This design was run with a modified .lib file in place of the original IHP SG13G2 PDK's. Gate delays, capacitances and power were changed (see the excerpt below), so these are not the results of the original IHP SG13G2. The PDK's .lef, .gds and wire RC files are unchanged.

`src/rtl/cordic_pkg.sv`:
```
// -----------------------------------------------------------------------------
// cordic_pkg
// Constants shared between the CORDIC angle front end and the quadrant
// restorer: default sample width, 2-bit quadrant codes and the saturation
// bounds used by the saturating negate at the default width.
// -----------------------------------------------------------------------------
package cordic_pkg;

    localparam int DATA_WIDTH_DEF = 32;

    // Quadrant of the original angle, as produced by the front-end reduction.
    localparam logic [1:0] Q0 = 2'd0;
    localparam logic [1:0] Q1 = 2'd1;
    localparam logic [1:0] Q2 = 2'd2;
    localparam logic [1:0] Q3 = 2'd3;

    // Two's complement bounds at the default width.
    localparam logic [DATA_WIDTH_DEF-1:0] MAX = {1'b0, {(DATA_WIDTH_DEF-1){1'b1}}};
    localparam logic [DATA_WIDTH_DEF-1:0] MIN = {1'b1, {(DATA_WIDTH_DEF-1){1'b0}}};

endpackage

```
`src/rtl/tag_fifo.sv`:
```
// -----------------------------------------------------------------------------
// tag_fifo
// Small FIFO of 2-bit quadrant tags. A push into a full FIFO is only accepted
// when a pop happens in the same cycle; a pop from an empty FIFO is ignored
// (a same-cycle push is still stored, there is no bypass path).
// Ports:
//   clk, rst (async, active-low), clk_en (low freezes all state)
//   push/din   : write request and tag
//   pop        : read request; dout shows the head tag combinationally
//   full/empty : status derived from count
//   count      : number of stored tags, 0..TAG_DEPTH
// -----------------------------------------------------------------------------
module tag_fifo #(
    parameter  int TAG_DEPTH = 4,
    localparam int PW        = $clog2(TAG_DEPTH),
    localparam int CW        = $clog2(TAG_DEPTH + 1)
) (
    input  logic          clk,
    input  logic          rst,
    input  logic          clk_en,
    input  logic          push,
    input  logic [1:0]    din,
    input  logic          pop,
    output logic [1:0]    dout,
    output logic          full,
    output logic          empty,
    output logic [CW-1:0] count
);

    logic [1:0]    mem_q [TAG_DEPTH];
    logic [1:0]    mem_d [TAG_DEPTH];
    logic [PW-1:0] wr_ptr_q, wr_ptr_d;
    logic [PW-1:0] rd_ptr_q, rd_ptr_d;
    logic [CW-1:0] count_q, count_d;
    logic          push_ok_s;
    logic          pop_ok_s;

    assign full  = (count_q == CW'(TAG_DEPTH));
    assign empty = (count_q == CW'(0));
    assign count = count_q;
    assign dout  = mem_q[rd_ptr_q];

    // A pop frees the slot a simultaneous push needs when the FIFO is full.
    assign pop_ok_s  = clk_en & pop & ~empty;
    assign push_ok_s = clk_en & push & (~full | pop_ok_s);

    // Next-state for storage, pointers and occupancy.
    always_comb begin
        mem_d    = mem_q;
        wr_ptr_d = wr_ptr_q;
        rd_ptr_d = rd_ptr_q;
        count_d  = count_q;
        if (push_ok_s) begin
            mem_d[wr_ptr_q] = din;
            wr_ptr_d        = wr_ptr_q + PW'(1);
        end else begin
            wr_ptr_d = wr_ptr_q;
        end
        if (pop_ok_s) begin
            rd_ptr_d = rd_ptr_q + PW'(1);
        end else begin
            rd_ptr_d = rd_ptr_q;
        end
        case ({push_ok_s, pop_ok_s})
            2'b10:   count_d = count_q + CW'(1);
            2'b01:   count_d = count_q - CW'(1);
            default: count_d = count_q;
        endcase
    end

    // FIFO state registers.
    always_ff @(posedge clk or negedge rst) begin
        if (!rst) begin
            for (int i = 0; i < TAG_DEPTH; i++) begin
                mem_q[i] <= 2'b00;
            end
            wr_ptr_q <= '0;
            rd_ptr_q <= '0;
            count_q  <= '0;
        end else begin
            mem_q    <= mem_d;
            wr_ptr_q <= wr_ptr_d;
            rd_ptr_q <= rd_ptr_d;
            count_q  <= count_d;
        end
    end

endmodule

```
`src/rtl/quadrant_restorer.sv`:
```
// -----------------------------------------------------------------------------
// quadrant_restorer
// Re-applies the quadrant removed by the CORDIC angle front end. Quadrant tags
// are queued in order; each core result consumes the oldest tag and is rotated
// by 0/90/180/270 degrees with saturating negation, then registered.
// Ports:
//   clk, rst (async, active-low), clk_en (low freezes all state)
//   tag_valid/tag_in         : quadrant tag from the front end
//   core_valid/cos_in/sin_in : core result for the reduced angle
//   cos_out/sin_out/done     : registered corrected result, done = 1-cycle pulse
//   tag_full                 : tag FIFO is full
//   ovf / unf                : sticky tag-dropped / result-dropped flags
// -----------------------------------------------------------------------------
module quadrant_restorer
    import cordic_pkg::*;
#(
    parameter int DATA_WIDTH = DATA_WIDTH_DEF,
    parameter int TAG_DEPTH  = 4
) (
    input  logic                  clk,
    input  logic                  rst,
    input  logic                  clk_en,
    input  logic                  tag_valid,
    input  logic [1:0]            tag_in,
    input  logic                  core_valid,
    input  logic [DATA_WIDTH-1:0] cos_in,
    input  logic [DATA_WIDTH-1:0] sin_in,
    output logic [DATA_WIDTH-1:0] cos_out,
    output logic [DATA_WIDTH-1:0] sin_out,
    output logic                  done,
    output logic                  tag_full,
    output logic                  ovf,
    output logic                  unf
);

    localparam int CW = $clog2(TAG_DEPTH + 1);

    // Width-generic bounds; they equal cordic_pkg MAX/MIN at the default width.
    localparam logic [DATA_WIDTH-1:0] SAT_MAX = {1'b0, {(DATA_WIDTH-1){1'b1}}};
    localparam logic [DATA_WIDTH-1:0] SAT_MIN = {1'b1, {(DATA_WIDTH-1){1'b0}}};

    // -MIN does not exist in two's complement; clamp it to MAX.
    function automatic logic [DATA_WIDTH-1:0] sat_neg(input logic [DATA_WIDTH-1:0] x);
        if (x == SAT_MIN) begin
            return SAT_MAX;
        end else begin
            return ~x + DATA_WIDTH'(1);
        end
    endfunction

    logic [1:0]            fifo_tag_s;
    logic                  fifo_full_s;
    logic                  fifo_empty_s;
    logic [CW-1:0]         fifo_count_s;
    logic                  pop_ok_s;
    logic                  ovf_evt_s;
    logic                  unf_evt_s;
    logic [DATA_WIDTH-1:0] cos_fix_s, sin_fix_s;

    logic [DATA_WIDTH-1:0] cos_q, cos_d;
    logic [DATA_WIDTH-1:0] sin_q, sin_d;
    logic                  done_q, done_d;
    logic                  ovf_q, ovf_d;
    logic                  unf_q, unf_d;

    tag_fifo #(
        .TAG_DEPTH (TAG_DEPTH)
    ) u_tag_fifo (
        .clk    (clk),
        .rst    (rst),
        .clk_en (clk_en),
        .push   (tag_valid),
        .din    (tag_in),
        .pop    (core_valid),
        .dout   (fifo_tag_s),
        .full   (fifo_full_s),
        .empty  (fifo_empty_s),
        .count  (fifo_count_s)
    );

    assign pop_ok_s  = clk_en & core_valid & ~fifo_empty_s;
    // A full FIFO always has a head to pop, so core_valid alone makes room.
    assign ovf_evt_s = clk_en & tag_valid & fifo_full_s & ~core_valid;
    assign unf_evt_s = clk_en & core_valid & fifo_empty_s;

    // Rotate the core result back into the quadrant of the head tag.
    always_comb begin
        cos_fix_s = cos_in;
        sin_fix_s = sin_in;
        case (fifo_tag_s)
            Q0: begin
                cos_fix_s = cos_in;
                sin_fix_s = sin_in;
            end
            Q1: begin
                cos_fix_s = sat_neg(sin_in);
                sin_fix_s = cos_in;
            end
            Q2: begin
                cos_fix_s = sat_neg(cos_in);
                sin_fix_s = sat_neg(sin_in);
            end
            Q3: begin
                cos_fix_s = sin_in;
                sin_fix_s = sat_neg(cos_in);
            end
            default: begin
                cos_fix_s = cos_in;
                sin_fix_s = sin_in;
            end
        endcase
    end

    // Output, done pulse and sticky error flag next-state.
    always_comb begin
        cos_d  = cos_q;
        sin_d  = sin_q;
        done_d = done_q;
        ovf_d  = ovf_q;
        unf_d  = unf_q;
        if (clk_en) begin
            done_d = pop_ok_s;
            if (pop_ok_s) begin
                cos_d = cos_fix_s;
                sin_d = sin_fix_s;
            end else begin
                cos_d = cos_q;
                sin_d = sin_q;
            end
            ovf_d = ovf_q | ovf_evt_s;
            unf_d = unf_q | unf_evt_s;
        end else begin
            done_d = done_q;
        end
    end

    // Output and flag registers.
    always_ff @(posedge clk or negedge rst) begin
        if (!rst) begin
            cos_q  <= '0;
            sin_q  <= '0;
            done_q <= 1'b0;
            ovf_q  <= 1'b0;
            unf_q  <= 1'b0;
        end else begin
            cos_q  <= cos_d;
            sin_q  <= sin_d;
            done_q <= done_d;
            ovf_q  <= ovf_d;
            unf_q  <= unf_d;
        end
    end

    assign cos_out  = cos_q;
    assign sin_out  = sin_q;
    assign done     = done_q;
    assign ovf      = ovf_q;
    assign unf      = unf_q;
    assign tag_full = fifo_full_s;

endmodule

```
`config.mk`:
```
export PLATFORM = ihp-sg13g2
export DESIGN_NAME = quadrant_restorer
export DESIGN_NICKNAME = d
export VERILOG_FILES = /design/src/rtl/cordic_pkg.sv /design/src/rtl/tag_fifo.sv /design/src/rtl/quadrant_restorer.sv
export SDC_FILE = /design/constraint.sdc
export NUM_CORES = 1
export LEC_CHECK = 0
export ABC_AREA = 1
export ABC_CLOCK_PERIOD_IN_PS = 3400
export BUFFER_PORTS_ARGS = -buffer_cell sg13g2_buf_2
export CAP_MARGIN = 20
export CORE_MARGIN = 30
export CORE_UTILIZATION = 51
export CTS_CLUSTER_SIZE = 4
export DETAILED_ROUTE_END_ITERATION = 6
export LIB_FILES = /design/modified/sg13g2_stdcell_typ_1p20V_25C.lib
export PLACE_DENSITY = 0.77
export SLEW_MARGIN = 20
export SYNTH_ARGS = -nofsm -noshare
export SYNTH_HDL_FRONTEND = slang
export SYNTH_SLANG_ARGS = --single-unit
```
`constraint.sdc`:
```
create_clock -name clk -period 3.4 [get_ports clk]
set_input_delay 0.51 -clock clk [delete_from_list [all_inputs] [get_ports clk]]
set_output_delay 0.51 -clock clk [all_outputs]
set_load 0.005 [all_outputs]
```
`ihp-sg13g2_excerpts/config.mk`:
```
# From ihp-sg13g2/config.mk (excerpt)
# A value set with ?= is a default, which the design's own settings replace.
export DONT_USE_CELLS += \
sg13g2_lgcp_1 \
sg13g2_sighold \
sg13g2_slgcp_1 \
sg13g2_dfrbp_2
export CORE_MARGIN ?= 17.5
export PLACE_DENSITY ?= 0.65
export MIN_ROUTING_LAYER    ?= Metal2
export MAX_ROUTING_LAYER    ?= Metal5
```
`ihp-sg13g2_excerpts/tech.lef`:
```
# From ihp-sg13g2/lef/sg13g2_tech.lef (excerpt)
LAYER Metal1
  TYPE ROUTING ;
  DIRECTION HORIZONTAL ;
  PITCH 0.42 ;
  WIDTH 0.16 ;
END Metal1
LAYER Metal2
  TYPE ROUTING ;
  DIRECTION VERTICAL ;
  PITCH 0.48 ;
  WIDTH 0.20 ;
END Metal2
LAYER Metal3
  TYPE ROUTING ;
  DIRECTION HORIZONTAL ;
  PITCH 0.42 ;
  WIDTH 0.20 ;
END Metal3
LAYER Metal4
  TYPE ROUTING ;
  DIRECTION VERTICAL ;
  PITCH 0.48 ;
  WIDTH 0.20 ;
END Metal4
LAYER Metal5
  TYPE ROUTING ;
  DIRECTION HORIZONTAL ;
  PITCH 0.42 ;
  WIDTH 0.20 ;
END Metal5
# From ihp-sg13g2/lef/sg13g2_stdcell.lef (excerpt)
SITE CoreSite
  CLASS CORE ;
  SIZE 0.48 BY 3.78 ;
END CoreSite
```
`ihp-sg13g2_excerpts/setRC.tcl`:
```
# From ihp-sg13g2/setRC.tcl (excerpt)
# kohm/um and pF/um, for estimates until the routed wires are extracted.
set_layer_rc -layer Metal2 -resistance 2.53519E-03 -capacitance 1.69121E-04
set_layer_rc -layer Metal3 -resistance 1.54329E-03 -capacitance 1.82832E-04
set_layer_rc -layer Metal4 -resistance 6.31424E-04 -capacitance 1.66454E-04
set_layer_rc -layer Metal5 -resistance 6.84051E-04 -capacitance 8.57431E-05
set_wire_rc -signal -resistance 2.07259E-03 -capacitance 1.73072E-04
set_wire_rc -clock -resistance 2.48603E-03 -capacitance 1.44812E-04
```
`ihp-sg13g2_excerpts/modified/cells.lib`:
```
/* modified .lib (not the original values) */
/* An excerpt, not the whole library; the values are the modified ones that the flow read. It holds,
   for a selection of cell families, the type with the most instances after synthesis (run 1). It
   also covers part of the worst setup path after synthesis (run 1). Delay tables are given for some
   arcs of that path, cut to the rows and columns near its slews and loads. Further tables are
   examples, with their first few index points only. Other cells, attributes and tables are omitted.
   */
/* /design/modified/sg13g2_stdcell_typ_1p20V_25C.lib (modified) */
library (sg13g2_stdcell_typ_1p20V_25C) {
  delay_model : table_lookup;
  capacitive_load_unit (1,pf);
  leakage_power_unit : "1pW";
  time_unit : "1ns";
  voltage_unit : "1V";
  nom_voltage : 1.2;
  power_lut_template (POWER_7x7ds1) {
    variable_1 : input_transition_time;
    variable_2 : total_output_net_capacitance;
  }
  lu_table_template (TIMING_DELAY_7x7ds1) {
    variable_1 : input_net_transition;
    variable_2 : total_output_net_capacitance;
  }
  power_lut_template (passive_POWER_7x1ds1) {
    variable_1 : input_transition_time;
  }
  cell (sg13g2_a21o_1) {
    area : 12.7008;
    cell_leakage_power : 207.368;
    pin (X) {
      direction : "output";
      function : "((A1*A2)+B1)";
      timing () {
        related_pin : "A1";
        timing_sense : positive_unate;
        timing_type : combinational;
        cell_rise (TIMING_DELAY_7x7ds1) {
          index_1 ("0.0186, 0.0966");
          index_2 ("0.001, 0.0234");
          values ( \
            "0.126807, 0.237792", \
            "0.18313, 0.294311" \
          );
        }
      }
    }
    pin (A1) {
      direction : "input";
      capacitance : 0.00364156;
      rise_capacitance : 0.00363137;
      fall_capacitance : 0.00365175;
    }
    pin (A2) {
      direction : "input";
      capacitance : 0.00376184;
      rise_capacitance : 0.00382086;
      fall_capacitance : 0.0037028;
    }
    pin (B1) {
      direction : "input";
      capacitance : 0.00352638;
      rise_capacitance : 0.00361259;
      fall_capacitance : 0.0034402;
    }
  }
  cell (sg13g2_buf_1) {
    area : 7.2576;
    cell_leakage_power : 187.539;
    pin (X) {
      direction : "output";
      function : "A";
    }
    pin (A) {
      direction : "input";
      capacitance : 0.00242183;
      rise_capacitance : 0.00245322;
      fall_capacitance : 0.00239043;
    }
  }
  cell (sg13g2_buf_8) {
    area : 23.5872;
    pin (X) {
      direction : "output";
      function : "A";
      timing () {
        related_pin : "A";
        timing_sense : positive_unate;
        timing_type : combinational;
        cell_fall (TIMING_DELAY_7x7ds1) {
          index_1 ("0.0186, 0.0966");
          index_2 ("0.001, 0.1872");
          values ( \
            "0.0598888, 0.122155", \
            "0.0951881, 0.158603" \
          );
        }
      }
    }
    pin (A) {
      direction : "input";
      capacitance : 0.00916538;
      rise_capacitance : 0.00931847;
      fall_capacitance : 0.00901231;
    }
  }
  cell (sg13g2_dfrbpq_1) {
    area : 48.9888;
    cell_leakage_power : 898.508;
    pin (Q) {
      direction : "output";
      function : "IQ";
      timing () {
        related_pin : "CLK";
        timing_sense : non_unate;
        timing_type : rising_edge;
        cell_rise (TIMING_DELAY_7x7ds1) {
          index_1 ("0.0186, 0.0966");
          index_2 ("0.001, 0.0234");
          values ( \
            "0.182885, 0.259221", \
            "0.226843, 0.303851" \
          );
        }
      }
    }
    pin (CLK) {
      direction : "input";
      capacitance : 0.00354519;
      rise_capacitance : 0.00380077;
      fall_capacitance : 0.00324701;
      internal_power () {
        rise_power (passive_POWER_7x1ds1) {
          index_1 ("0.0186, 0.0966");
          values ( \
            "0.0138085, 0.0133256" \
          );
        }
      }
    }
    pin (D) {
      direction : "input";
      capacitance : 0.00181711;
      rise_capacitance : 0.0018042;
      fall_capacitance : 0.00183004;
    }
    pin (RESET_B) {
      direction : "input";
      capacitance : 0.00651092;
      rise_capacitance : 0.00652364;
      fall_capacitance : 0.00650033;
    }
    ff (IQ,IQN) {
      clear : "RESET_B'";
      clocked_on : "CLK";
      next_state : "D";
    }
  }
  cell (sg13g2_inv_1) {
    area : 5.4432;
    cell_leakage_power : 64.2633;
    pin (Y) {
      direction : "output";
      function : "!(A)";
      internal_power () {
        related_pin : "A";
        rise_power (POWER_7x7ds1) {
          index_1 ("0.0186, 0.0966, 0.174");
          index_2 ("0.001, 0.0234");
          values ( \
            "0.00107804, 0.0013863", \
            "0.00107772, 0.0012147", \
            "0.00120799, 0.00117516" \
          );
        }
      }
    }
    pin (A) {
      direction : "input";
      capacitance : 0.00355564;
      rise_capacitance : 0.00361981;
      fall_capacitance : 0.00349148;
    }
  }
  cell (sg13g2_inv_4) {
    area : 10.8864;
    pin (Y) {
      direction : "output";
      function : "!(A)";
      timing () {
        related_pin : "A";
        timing_sense : negative_unate;
        timing_type : combinational;
        cell_rise (TIMING_DELAY_7x7ds1) {
          index_1 ("0.174, 0.3294");
          index_2 ("0.001, 0.0936, 0.156");
          values ( \
            "0.048223, 0.203632, 0.267773", \
            "0.0583622, 0.269485, 0.350274" \
          );
        }
      }
    }
    pin (A) {
      direction : "input";
      capacitance : 0.0139142;
      rise_capacitance : 0.0141637;
      fall_capacitance : 0.0136646;
    }
  }
  cell (sg13g2_mux2_1) {
    area : 18.144;
    cell_leakage_power : 517.312;
    pin (X) {
      direction : "output";
      function : "(!S*A0)+(S*A1)";
      timing () {
        related_pin : "A0";
        timing_sense : positive_unate;
        timing_type : combinational;
        cell_rise (TIMING_DELAY_7x7ds1) {
          index_1 ("0.0186, 0.0966, 0.174");
          index_2 ("0.001, 0.0234, 0.039");
          values ( \
            "0.074652, 0.141382, 0.183326", \
            "0.108209, 0.175254, 0.217289", \
            "0.131045, 0.198933, 0.241104" \
          );
        }
      }
    }
    pin (A0) {
      direction : "input";
      capacitance : 0.00400399;
      rise_capacitance : 0.00406513;
      fall_capacitance : 0.00394284;
    }
    pin (A1) {
      direction : "input";
      capacitance : 0.00415384;
      rise_capacitance : 0.00421474;
      fall_capacitance : 0.00409294;
    }
    pin (S) {
      direction : "input";
      capacitance : 0.00727245;
      rise_capacitance : 0.00733909;
      fall_capacitance : 0.0072058;
    }
  }
  cell (sg13g2_nand2_1) {
    area : 7.2576;
    cell_leakage_power : 160.866;
    pin (Y) {
      direction : "output";
      function : "!(A*B)";
      timing () {
        related_pin : "A";
        timing_sense : negative_unate;
        timing_type : combinational;
        cell_fall (TIMING_DELAY_7x7ds1) {
          index_1 ("0.0186, 0.0966, 0.174");
          index_2 ("0.001, 0.0234");
          values ( \
            "0.0277374, 0.114211", \
            "0.0486967, 0.152351", \
            "0.0605109, 0.185102" \
          );
        }
      }
      internal_power () {
        related_pin : "B";
        rise_power (POWER_7x7ds1) {
          index_1 ("0.0186, 0.0966");
          index_2 ("0.001, 0.0234");
          values ( \
            "0.00203324, 0.00218702", \
            "0.00187423, 0.00204513" \
          );
        }
      }
    }
    pin (A) {
      direction : "input";
      capacitance : 0.00349198;
      rise_capacitance : 0.00354244;
      fall_capacitance : 0.00344151;
    }
    pin (B) {
      direction : "input";
      capacitance : 0.00360353;
      rise_capacitance : 0.0037462;
      fall_capacitance : 0.00346084;
    }
  }
  cell (sg13g2_nand4_1) {
    area : 10.8864;
    pin (Y) {
      direction : "output";
      function : "!(A*B*C*D)";
      timing () {
        related_pin : "A";
        timing_sense : negative_unate;
        timing_type : combinational;
        cell_fall (TIMING_DELAY_7x7ds1) {
          index_1 ("0.0186, 0.0966, 0.174");
          index_2 ("0.001, 0.0234, 0.039, 0.0648");
          values ( \
            "0.0525708, 0.217313, 0.330018, 0.516104", \
            "0.0766211, 0.247941, 0.361068, 0.547604", \
            "0.0935668, 0.278525, 0.392364, 0.578975" \
          );
        }
      }
    }
    pin (A) {
      direction : "input";
      capacitance : 0.00347395;
      rise_capacitance : 0.00351199;
      fall_capacitance : 0.00343589;
    }
    pin (B) {
      direction : "input";
      capacitance : 0.00364251;
      rise_capacitance : 0.00375945;
      fall_capacitance : 0.00352556;
    }
    pin (C) {
      direction : "input";
      capacitance : 0.00366517;
      rise_capacitance : 0.00379749;
      fall_capacitance : 0.00353286;
    }
    pin (D) {
      direction : "input";
      capacitance : 0.0036292;
      rise_capacitance : 0.00377674;
      fall_capacitance : 0.00348168;
    }
  }
  cell (sg13g2_nor2_1) {
    area : 7.2576;
    cell_leakage_power : 159.213;
    pin (Y) {
      direction : "output";
      function : "!(A+B)";
    }
    pin (A) {
      direction : "input";
      capacitance : 0.00374004;
      rise_capacitance : 0.00370498;
      fall_capacitance : 0.00377509;
    }
    pin (B) {
      direction : "input";
      capacitance : 0.00359044;
      rise_capacitance : 0.00368111;
      fall_capacitance : 0.00349977;
    }
  }
  cell (sg13g2_nor2_2) {
    area : 10.8864;
    pin (Y) {
      direction : "output";
      function : "!(A+B)";
      timing () {
        related_pin : "A";
        timing_sense : negative_unate;
        timing_type : combinational;
        cell_rise (TIMING_DELAY_7x7ds1) {
          index_1 ("0.0186, 0.0966");
          index_2 ("0.001, 0.0234, 0.039");
          values ( \
            "0.058698, 0.158242, 0.225824", \
            "0.0934649, 0.203978, 0.272746" \
          );
        }
      }
    }
    pin (A) {
      direction : "input";
      capacitance : 0.00713808;
      rise_capacitance : 0.00708185;
      fall_capacitance : 0.00719432;
    }
    pin (B) {
      direction : "input";
      capacitance : 0.00689331;
      rise_capacitance : 0.00707388;
      fall_capacitance : 0.00671274;
    }
  }
  cell (sg13g2_o21ai_1) {
    area : 9.072;
    cell_leakage_power : 130.439;
    pin (Y) {
      direction : "output";
      function : "!((A1+A2)*B1)";
      timing () {
        related_pin : "A1";
        timing_sense : negative_unate;
        timing_type : combinational;
        cell_rise (TIMING_DELAY_7x7ds1) {
          index_1 ("0.0186, 0.0966, 0.174");
          index_2 ("0.001, 0.0234");
          values ( \
            "0.0975886, 0.326495", \
            "0.139209, 0.373807", \
            "0.166271, 0.414297" \
          );
        }
      }
    }
    pin (A1) {
      direction : "input";
      capacitance : 0.00350641;
      rise_capacitance : 0.00360275;
      fall_capacitance : 0.00341008;
    }
    pin (A2) {
      direction : "input";
      capacitance : 0.00347422;
      rise_capacitance : 0.00366864;
      fall_capacitance : 0.00327981;
    }
    pin (B1) {
      direction : "input";
      capacitance : 0.00333802;
      rise_capacitance : 0.0034316;
      fall_capacitance : 0.00324443;
    }
  }
  cell (sg13g2_or2_1) {
    area : 9.072;
    cell_leakage_power : 242.428;
    pin (X) {
      direction : "output";
      function : "(A+B)";
      timing () {
        related_pin : "A";
        timing_sense : positive_unate;
        timing_type : combinational;
        cell_rise (TIMING_DELAY_7x7ds1) {
          index_1 ("0.0186, 0.0966, 0.174");
          index_2 ("0.001, 0.0234, 0.039");
          values ( \
            "0.0873684, 0.189629, 0.25695", \
            "0.144972, 0.248043, 0.315447", \
            "0.18212, 0.286539, 0.353879" \
          );
        }
      }
    }
    pin (A) {
      direction : "input";
      capacitance : 0.00370312;
      rise_capacitance : 0.00368895;
      fall_capacitance : 0.00371728;
    }
    pin (B) {
      direction : "input";
      capacitance : 0.00344568;
      rise_capacitance : 0.00352344;
      fall_capacitance : 0.00336791;
    }
  }
  cell (sg13g2_xnor2_1) {
    area : 14.5152;
    cell_leakage_power : 196.715;
    pin (Y) {
      direction : "output";
      function : "!(A^B)";
      timing () {
        related_pin : "A";
        timing_sense : non_unate;
        timing_type : combinational;
        cell_rise (TIMING_DELAY_7x7ds1) {
          index_1 ("0.0186, 0.0966, 0.174");
          index_2 ("0.001, 0.0234");
          values ( \
            "0.070171, 0.240475", \
            "0.1057, 0.281972", \
            "0.127771, 0.317813" \
          );
        }
      }
    }
    pin (A) {
      direction : "input";
      capacitance : 0.00702724;
      rise_capacitance : 0.00706873;
      fall_capacitance : 0.00698575;
    }
    pin (B) {
      direction : "input";
      capacitance : 0.00636039;
      rise_capacitance : 0.00638701;
      fall_capacitance : 0.00633376;
    }
  }
}
```
Results with the modified .lib:
== Use of the excerpt's cells after synthesis (run 1) ==
Cells by type
  nand2_1: count 393, total area 2852.2 µm²
  inv_1: count 152, total area 827.4 µm²
  dfrbpq_1: count 82, total area 4017.1 µm²
  buf_1: count 39, total area 283.0 µm²
  xnor2_1: count 33, total area 479.0 µm²
  o21ai_1: count 29, total area 263.1 µm²
  nor2_1: count 20, total area 145.2 µm²
  nand4_1: count 18, total area 196.0 µm²
  a21o_1: count 7, total area 88.9 µm²
  nor2_2: count 3, total area 32.7 µm²
  buf_8: count 2, total area 47.2 µm²
  mux2_1: count 2, total area 36.3 µm²
  inv_4: count 1, total area 10.9 µm²
  or2_1: count 1, total area 9.1 µm²
  other types (11): count 290, total area 3051.8 µm²
  total: count 1072, total area 12339.7 µm²

== Worst setup path after synthesis (run 1), arc by arc ==
OpenSTA, ideal clock, no wires.
Launch
  path kind: input to register
  input arrival: 0.5100 ns
Arcs
  nor2_2: arc A -> Y, edges fall -> rise, input slew 0.0000 ns, fanout 4, load 0.0171 pF, arc delay 0.1199 ns, arrival at the output 0.6299 ns
  nand4_1: arc A -> Y, edges rise -> fall, input slew 0.1278 ns, fanout 4, load 0.0202 pF, arc delay 0.2350 ns, arrival at the output 0.8649 ns
  inv_2: arc A -> Y, edges fall -> rise, input slew 0.2360 ns, fanout 1, load 0.0035 pF, arc delay 0.0666 ns, arrival at the output 0.9315 ns
  nand4_1: arc A -> Y, edges rise -> fall, input slew 0.0599 ns, fanout 4, load 0.0202 pF, arc delay 0.2096 ns, arrival at the output 1.1411 ns
  inv_2: arc A -> Y, edges fall -> rise, input slew 0.2316 ns, fanout 1, load 0.0035 pF, arc delay 0.0662 ns, arrival at the output 1.2072 ns
  nand4_1: arc A -> Y, edges rise -> fall, input slew 0.0593 ns, fanout 4, load 0.0202 pF, arc delay 0.2093 ns, arrival at the output 1.4165 ns
  inv_2: arc A -> Y, edges fall -> rise, input slew 0.2316 ns, fanout 1, load 0.0035 pF, arc delay 0.0662 ns, arrival at the output 1.4827 ns
  nand4_1: arc A -> Y, edges rise -> fall, input slew 0.0593 ns, fanout 4, load 0.0202 pF, arc delay 0.2093 ns, arrival at the output 1.6920 ns
  inv_2: arc A -> Y, edges fall -> rise, input slew 0.2316 ns, fanout 1, load 0.0035 pF, arc delay 0.0662 ns, arrival at the output 1.7582 ns
  nand4_1: arc A -> Y, edges rise -> fall, input slew 0.0593 ns, fanout 4, load 0.0202 pF, arc delay 0.2093 ns, arrival at the output 1.9675 ns
  inv_2: arc A -> Y, edges fall -> rise, input slew 0.2316 ns, fanout 1, load 0.0035 pF, arc delay 0.0662 ns, arrival at the output 2.0336 ns
  nand4_1: arc A -> Y, edges rise -> fall, input slew 0.0593 ns, fanout 4, load 0.0202 pF, arc delay 0.2093 ns, arrival at the output 2.2430 ns
  inv_2: arc A -> Y, edges fall -> rise, input slew 0.2320 ns, fanout 1, load 0.0035 pF, arc delay 0.0662 ns, arrival at the output 2.3092 ns
  nand4_1: arc A -> Y, edges rise -> fall, input slew 0.0594 ns, fanout 4, load 0.0234 pF, arc delay 0.2334 ns, arrival at the output 2.5426 ns
  inv_2: arc A -> Y, edges fall -> rise, input slew 0.2622 ns, fanout 1, load 0.0035 pF, arc delay 0.0690 ns, arrival at the output 2.6117 ns
  nand4_1: arc A -> Y, edges rise -> fall, input slew 0.0636 ns, fanout 2, load 0.0171 pF, arc delay 0.1876 ns, arrival at the output 2.7993 ns
  inv_4: arc A -> Y, edges fall -> rise, input slew 0.2047 ns, fanout 5, load 0.0210 pF, arc delay 0.0862 ns, arrival at the output 2.8856 ns
  nand2b_2: arc B -> Y, edges rise -> fall, input slew 0.0733 ns, fanout 1, load 0.0090 pF, arc delay 0.0575 ns, arrival at the output 2.9431 ns
  buf_8: arc A -> X, edges fall -> fall, input slew 0.0450 ns, fanout 10, load 0.0669 pF, arc delay 0.0940 ns, arrival at the output 3.0371 ns
  buf_16: arc A -> X, edges fall -> fall, input slew 0.0389 ns, fanout 10, load 0.0665 pF, arc delay 0.0803 ns, arrival at the output 3.1173 ns
  nand2_2: arc A -> Y, edges fall -> rise, input slew 0.0275 ns, fanout 2, load 0.0071 pF, arc delay 0.0292 ns, arrival at the output 3.1465 ns
  nand2_1: arc A -> Y, edges rise -> fall, input slew 0.0433 ns, fanout 1, load 0.0035 pF, arc delay 0.0445 ns, arrival at the output 3.1910 ns
  nand3b_1: arc C -> Y, edges fall -> rise, input slew 0.0443 ns, fanout 1, load 0.0035 pF, arc delay 0.0455 ns, arrival at the output 3.2365 ns
  nand2_1: arc A -> Y, edges rise -> fall, input slew 0.0371 ns, fanout 1, load 0.0035 pF, arc delay 0.0428 ns, arrival at the output 3.2792 ns
  inv_1: arc A -> Y, edges fall -> rise, input slew 0.0330 ns, fanout 1, load 0.0018 pF, arc delay 0.0338 ns, arrival at the output 3.3130 ns
At the end point
  data arrival time: 3.3130 ns
  data required time: 3.2632 ns
  path slack: -0.0498 ns

Results with the modified .lib:
==> reports/results.ini, run 1 <==
[logic_synthesis]
synth.area.mux_share = 0.00294
synth_compound_area_frac = 0.0294
post-synth-top-count-cell = nand2_1
ys_ff_latch = 82
synth-simple-area-share = 0.478
syn_area_um2 = 12300
avgSynthCellArea_um2 = 11.5
ys_seq_area_frac = 0.326
ys_warn_count = 1
yosysTopAreaCell = dfrbpq_1
synth.top_cell.area_share = 0.326
ys_dominant_reg_cell = dfrbpq_1
synth_comb_area_leader = simple AND/OR/NAND/NOR gates
ys_types = 25
synthTopCellsByArea = dfrbpq_1 33%, nand2_1 23%, inv_1 6.7%, nand3_1 6.5%, nand3b_1 6.2%
synth_fp_nets = 1143
synth_xor_area_frac = 0.0459
synthCells = 1072
synth_common_cells = 393 x nand2_1, 152 x inv_1, 89 x nand3_1

[floorplanning]
fp.coreArea_um2 = 24000
die_h_um = 216
start_util = 0.514
rows = 41
die_x_um = 216
io_pins = 139
dieArea_um2 = 46500
tap_cells = 0

[power_and_ir_drop]
seq_power_share = 0.410
sw_frac_of_total = 0.318
leakagePower_nw = 1010
pwr-share-clk = 0.194
p_total_mw = 6.26
ir_worst_vdd_uv = 20500
p_int_mw = 4.26
comb_power_share = 0.396
power_switching_mw = 1.99
powerDensity_nw_per_um2 = 427

[cts]
cts_tree = built
cts_sinks = 82
cts_buffers = 17
hold_buffers = 0
h-tree-depth = 4
clk_pin_slew_ns = 0.03
cts-root-buf = buf_8
clock_path_buffers = 2
cts_resized = 0
insertion_delay_ns = 0.30
cts_setup_buffers = 0

[routing]
postRouteWirelength_um = 28300
via_per_inst = 5.43
wl_metal2_um = 14800
vias = 7009
dr_wl_metal4_um = 910
first_pass_iters = 5
ant_nets = 0
drt_drc_violations_left = 0
drt_iter0_markers = 316
wl_metal3_um = 12500
avgRoutedWirePerCell_um = 21.9

[layout]
syn2layout_area_growth_pct = 18.6
design_area_um2 = 14600
drive_gt1_frac = 0.167
n_antenna_cell = 0
seq_area_um2 = 4020
nFillCells = 1391
multi_input_area_um2 = 6870
nets = 1349

[critical_path]
cp-start-kind = input pin
crit_path_max_fanout = 7
cp-end-kind = flop
crit_start = cos_in[0]
reg2reg_from = u_tag_fifo.rd_ptr_q[0]$_DFFE_PN0P_
critPathKind = input pin to flop
worstPathArrival_ns = 3.15
required_ns = 3.56

[sta]
fin_worst_skew_ns = 0.00814
hold_viol_final = 0
max_freq_mhz = 333
tightest_slew_ns = 0.363
period_share = 0.882
rsz0062_at_grt = no
post-route-min-period_ns = 3.00
drv_slew = 0
maxSlewHeadroom = 0.855
setup_violations = 0
final.setup.tns_ns = 0
hold_ws_ns = 0.356
drv_fanout = 1

[run_status]
status = complete, but fails checks
violations = max-fanout violations

[min_path]
hp-class = flop to flop
min_from = u_tag_fifo.mem_q[6]$_DFFE_PN0P_

[flow_run]
maxCapViolations = 0

[global_route]
grt_remaining_overflow = 0
grt_pass1_wl_um = 43400
grt_pass1_vias = 7048
antenna_found_initial = 0
grt_max_degree = 17
grt.total_usage = 0.0810

[placement]
dpl_cell_area_um2 = 13800
port_buffers = 138
dp_hpwl_um = 23500
gp_congestion = 0.547

layout by cell type, fill, tap and decap left out:
cell      instances
nand2_1         393
inv_1           166
buf_2           143
nand3_1          89
buf_1            89
dfrbpq_1         82
nand2b_1         79
nand3b_1         60
xnor2_1          33
nand2_2          31
o21ai_1          29
nor2_1           20
nand4_1          18
buf_16           16
inv_2            15
a21o_1            7
xor2_1            6
nor2_2            3
mux2_1            2
nand2b_2          2
buf_8             2
a22oi_1           1
or2_1             1
inv_4             1
nor2b_2           1
buf_4             1
per-layer routing:
layer | part of all wire | global-route usage | vias up
Metal1 | - | - | 3759
Metal2 | 0.52 | 0.200 | 3075
Metal3 | 0.44 | 0.130 | 173
Metal4 | 0.032 | 0.000959 | 2
Metal5 | 0.000071 | 0 | -
cell families (layout without fill, tap and decap cells):
logic type | Yosys count | after routing
simple gates | 697 | 697
buf+inv | 215 | 433
mux | 2 | 2
xor+xnor | 39 | 39
flops | 82 | 82
compound gates | 37 | 37
critical path, cell delays in order:
cell,delay [ns]
buf_2,0.09
nor2_2,0.17
nand4_1,0.18
inv_2,0.07
nand4_1,0.15
inv_2,0.06
nand4_1,0.15
inv_2,0.07
nand4_1,0.15
inv_2,0.06
nand4_1,0.15
inv_2,0.06
nand4_1,0.18
inv_2,0.07
nand4_1,0.13
inv_2,0.06
nand4_1,0.16
inv_2,0.12
nand2b_2,0.11
buf_1,0.16
nand2_1,0.08
nand2_1,0.06
nand3b_1,0.05
nand2_1,0.05
inv_1,0.04
power groups by stage:
stage | combinational [mW] | sequential [mW] | clock (mW)
finish | 2.47 | 2.57 | 1.21
global route | 2.76 | 2.60 | 1.27
CTS | 2.49 | 2.57 | 1.23
detailed placement | 2.47 | 2.58 | 0
global placement | 2.43 | 2.57 | 0
floorplan | 1.63 | 2.55 | 0
state kept, by name, summed over array words and instances, names as in the netlist:
name	flops
ovf	1
u_tag_fifo.count	3
done	1
cos_out	32
u_tag_fifo.wr_ptr_q	2
u_tag_fifo.mem_q	8
unf	1
sin_out	32
u_tag_fifo.rd_ptr_q	2
metrics by stage:
| stage | instances | setup slack (ns) | util |
|---|---|---|---|
| after floorplan | 1072 | -0.0498 | - |
| after global placement | 1259 | 0.110 | 0.575 |
| after detailed placement | 1259 | 0.0705 | 0.575 |
| after CTS | 1290 | 0.365 | 0.609 |
| after global routing | 1290 | 0.0990 | 0.609 |
| final | 1290 | 0.401 | 0.609 |
area by class of cell:
class / instances / share of cell area
clock inverter: 14 / 0.00521
inverter: 168 / 0.0647
sequential: 82 / 0.274
multi-input combinational: 775 / 0.469
timing repair buffer: 234 / 0.135
clock buffer: 17 / 0.0512
worst paths after layout:
check	endpoint	depth (start not counted)	slack, ns
setup / recovery	sin_out[16]$_DFFE_PN0P_	25	0.40
hold / removal	u_tag_fifo.mem_q[6]$_DFFE_PN0P_	2	0.36
setup reg to reg	cos_out[16]$_DFFE_PN0P_	17	1.03
hold reg to reg	u_tag_fifo.mem_q[6]$_DFFE_PN0P_	2	0.36
max in group asynchronous	cos_out[7]$_DFFE_PN0P_	4	2.12
min in group asynchronous	sin_out[23]$_DFFE_PN0P_	1	0.47
Note: power is estimated with default switching activity, not from simulation.
==> inputs of run 2 (changes only) <==
--- a/config.mk
+++ b/config.mk
@@ -6,7 +6,7 @@
 export NUM_CORES = 1
 export LEC_CHECK = 0
 export ABC_AREA = 1
-export ABC_CLOCK_PERIOD_IN_PS = 3400
+export ABC_CLOCK_PERIOD_IN_PS = 2600
 export BUFFER_PORTS_ARGS = -buffer_cell sg13g2_buf_2
 export CAP_MARGIN = 20
 export CORE_MARGIN = 30
@@ -15,7 +15,7 @@
 export DETAILED_ROUTE_END_ITERATION = 6
 export LIB_FILES = /design/modified/sg13g2_stdcell_typ_1p20V_25C.lib
 export PLACE_DENSITY = 0.77
-export SLEW_MARGIN = 20
+export SLEW_MARGIN = 25
 export SYNTH_ARGS = -nofsm -noshare
 export SYNTH_HDL_FRONTEND = slang
 export SYNTH_SLANG_ARGS = --single-unit
==> constraint.sdc (replaced) <==
create_clock -name clk -period 2.6 [get_ports clk]
set_input_delay 0.39 -clock clk [delete_from_list [all_inputs] [get_ports clk]]
set_output_delay 0.39 -clock clk [all_outputs]
set_load 0.005 [all_outputs]
Results with the modified .lib:
==> run 2 against run 1 <==
  * Combinational power rose by 43%
  * Final cell count rose by 6.3%
  * Via count rose by 6.3%
  * The run ends with max-fanout violations, negative setup slack unresolved
  * Design area rose by 7.5%
  * Sequential power rose by 31%
  * Critical path type unchanged
  * Largest power group is now combinational logic
  * Critical endpoint is now sin_out[0]$_DFFE_PN0P_
==> reports/results.ini, run 2 (same netlist as run 1, synthesis figures left out) <==
[sta]
period_share = 1.03
rsz0062_at_grt = yes
post-route-min-period_ns = 2.67
maxSlewHeadroom = 0.890
drv_fanout = 1
max_freq_mhz = 375
hold_viol_final = 0
setup_violations = 61
fin_worst_skew_ns = 0.00271
final.setup.tns_ns = -2.46
hold_ws_ns = 0.292
drv_slew = 0
tightest_slew_ns = 0.276
setup_ws_ns = -0.0688

[critical_path]
cpMostUsedCell = nand4_1
crit_path_max_fanout = 4
regToRegSetupSlack_ns = 0.34
cp-end-kind = flop
required_ns = 2.76
r2r_end = cos_out[14]$_DFFE_PN0P_
max_stage_delay_ns = 0.16
critPathKind = input pin to flop
cp_slowest_cell = nand4_1
reg2reg_from = u_tag_fifo.rd_ptr_q[0]$_DFFE_PN0P_
worstPathArrival_ns = 2.83
cp-start-kind = input pin
reg2regPathDepth = 15

[layout]
final_cell_mix = 348 x nand2_1, 166 x inv_1, 155 x buf_2, 142 x buf_1, 89 x nand3_1
n_antenna_cell = 0
nFillCells = 1319
finalNonFillerCells = 1371
nets = 1430
drive_gt1_frac = 0.211
mostFrequentLayoutCell = nand2_1
syn2layout_area_growth_pct = 27.5

[routing]
via_per_inst = 5.43
drt_drc_violations_left = 0
postRouteWirelength_um = 31200
first_pass_iters = 4
vias = 7450
ant_nets = 0
drt_iter0_markers = 425
avgRoutedWirePerCell_um = 22.8

[min_path]
min_from = clk_en
holdPathStages = 2
hp-class = input pin to flop
min_to = done$_DFFE_PN0P_

[cts]
clock_path_buffers = 2
clk_pin_slew_ns = 0.03
cts_buffers = 17
h-tree-depth = 4
cts_tree = built
cts-root-buf = buf_8
insertion_delay_ns = 0.29
cts_sinks = 82

[power_and_ir_drop]
powerDensity_nw_per_um2 = 539
leakagePower_nw = 948
p_int_mw = 5.70
seq_power_share = 0.396
comb_power_share = 0.417
sw_frac_of_total = 0.328
pwr-share-clk = 0.187
power_switching_mw = 2.78
ir_worst_vdd_uv = 10100
p_total_mw = 8.49

[global_route]
grt.total_usage = 0.0891
grt_remaining_overflow = 0
grt_max_degree = 17
antenna_found_initial = 0
grt_pass1_wl_um = 47500
grt_pass1_vias = 7412

[run_status]
violations = max-fanout violations, negative setup slack
status = complete, but fails checks

[floorplanning]
start_util = 0.514
rows = 41
fp.coreArea_um2 = 24000
io_pins = 139
die_x_um = 216
die_h_um = 216
dieArea_um2 = 46500
tap_cells = 0

[placement]
dp_hpwl_um = 24600
gp_congestion = 0.533
port_buffers = 138
dpl_worst_slack_ns = -0.387
place_inst = 1315

[flow_run]
maxCapViolations = 0

-- run 2: changes by cell type in the layout (fill, tap and decap cells not counted), moves of 3 or more --
cell	before	now
buf_2	143	155
buf_16	16	20
nand2_2	31	76
buf_4	1	4
nand2_1	393	348
buf_8	2	11
buf_1	89	142
-- run 2: per-stage QoR --
stage	utilization	instance area, um^2
global route	0.655	15700
CTS	0.640	15400
detailed placement	0.597	14300
floorplan	-	12400
global placement	0.597	14300
finish	0.655	15700
-- run 2: worst max path at each step --
stage                                         end  startpoint  slack [ns]
after floorplan           cos_out[18]$_DFFE_PN0P_   sin_in[0]       -0.73
after global placement    cos_out[26]$_DFFE_PN0P_   sin_in[0]       -0.34
after detailed placement   cos_out[3]$_DFFE_PN0P_   sin_in[0]       -0.39
after CTS                 cos_out[14]$_DFFE_PN0P_   sin_in[1]      -0.004
after global routing       cos_out[8]$_DFFE_PN0P_   sin_in[0]       -0.26
final                      sin_out[0]$_DFFE_PN0P_   sin_in[0]       -0.07
-- run 2: timing repair --
action	in CTS	in global routing
setup buffers	12	13
gates resized for setup	9	56
hold buffers	0	0
pin swaps	7	22
endpoints found under the setup margin	58	64
-- run 2: worst max-delay path: cells and delay by family --
family / cells / cell delay (ns)
buf+inv: 15 / 1.03
simple gates: 14 / 1.39
-- run 2: layout make-up --
type                            count  area, um^2  area share
Clock buffer                       17         749      0.0476
Clock inverter                     14        76.2     0.00484
Inverter                          168         947      0.0602
Multi-Input combinational cell    775        7030       0.447
Sequential cell                    82        4020       0.255
Timing Repair Buffer              315        2910       0.185
-- run 2: routing by layer --
metal	GRT usage	wire length [um]	vias up
Metal5	0	33	-
Metal4	0.000288	1320	4
Metal3	0.136	13200	216
Metal2	0.230	16700	3296
Metal1	-	-	3934
-- run 2: power groups by stage --
stage	Combinational (mW)	Sequential (mW)	Clock [mW]
finish	3.54	3.36	1.59
global route	3.94	3.40	1.67
CTS	3.44	3.36	1.61
detailed placement	3.39	3.37	0
global placement	3.33	3.36	0
floorplan	2.13	3.34	0
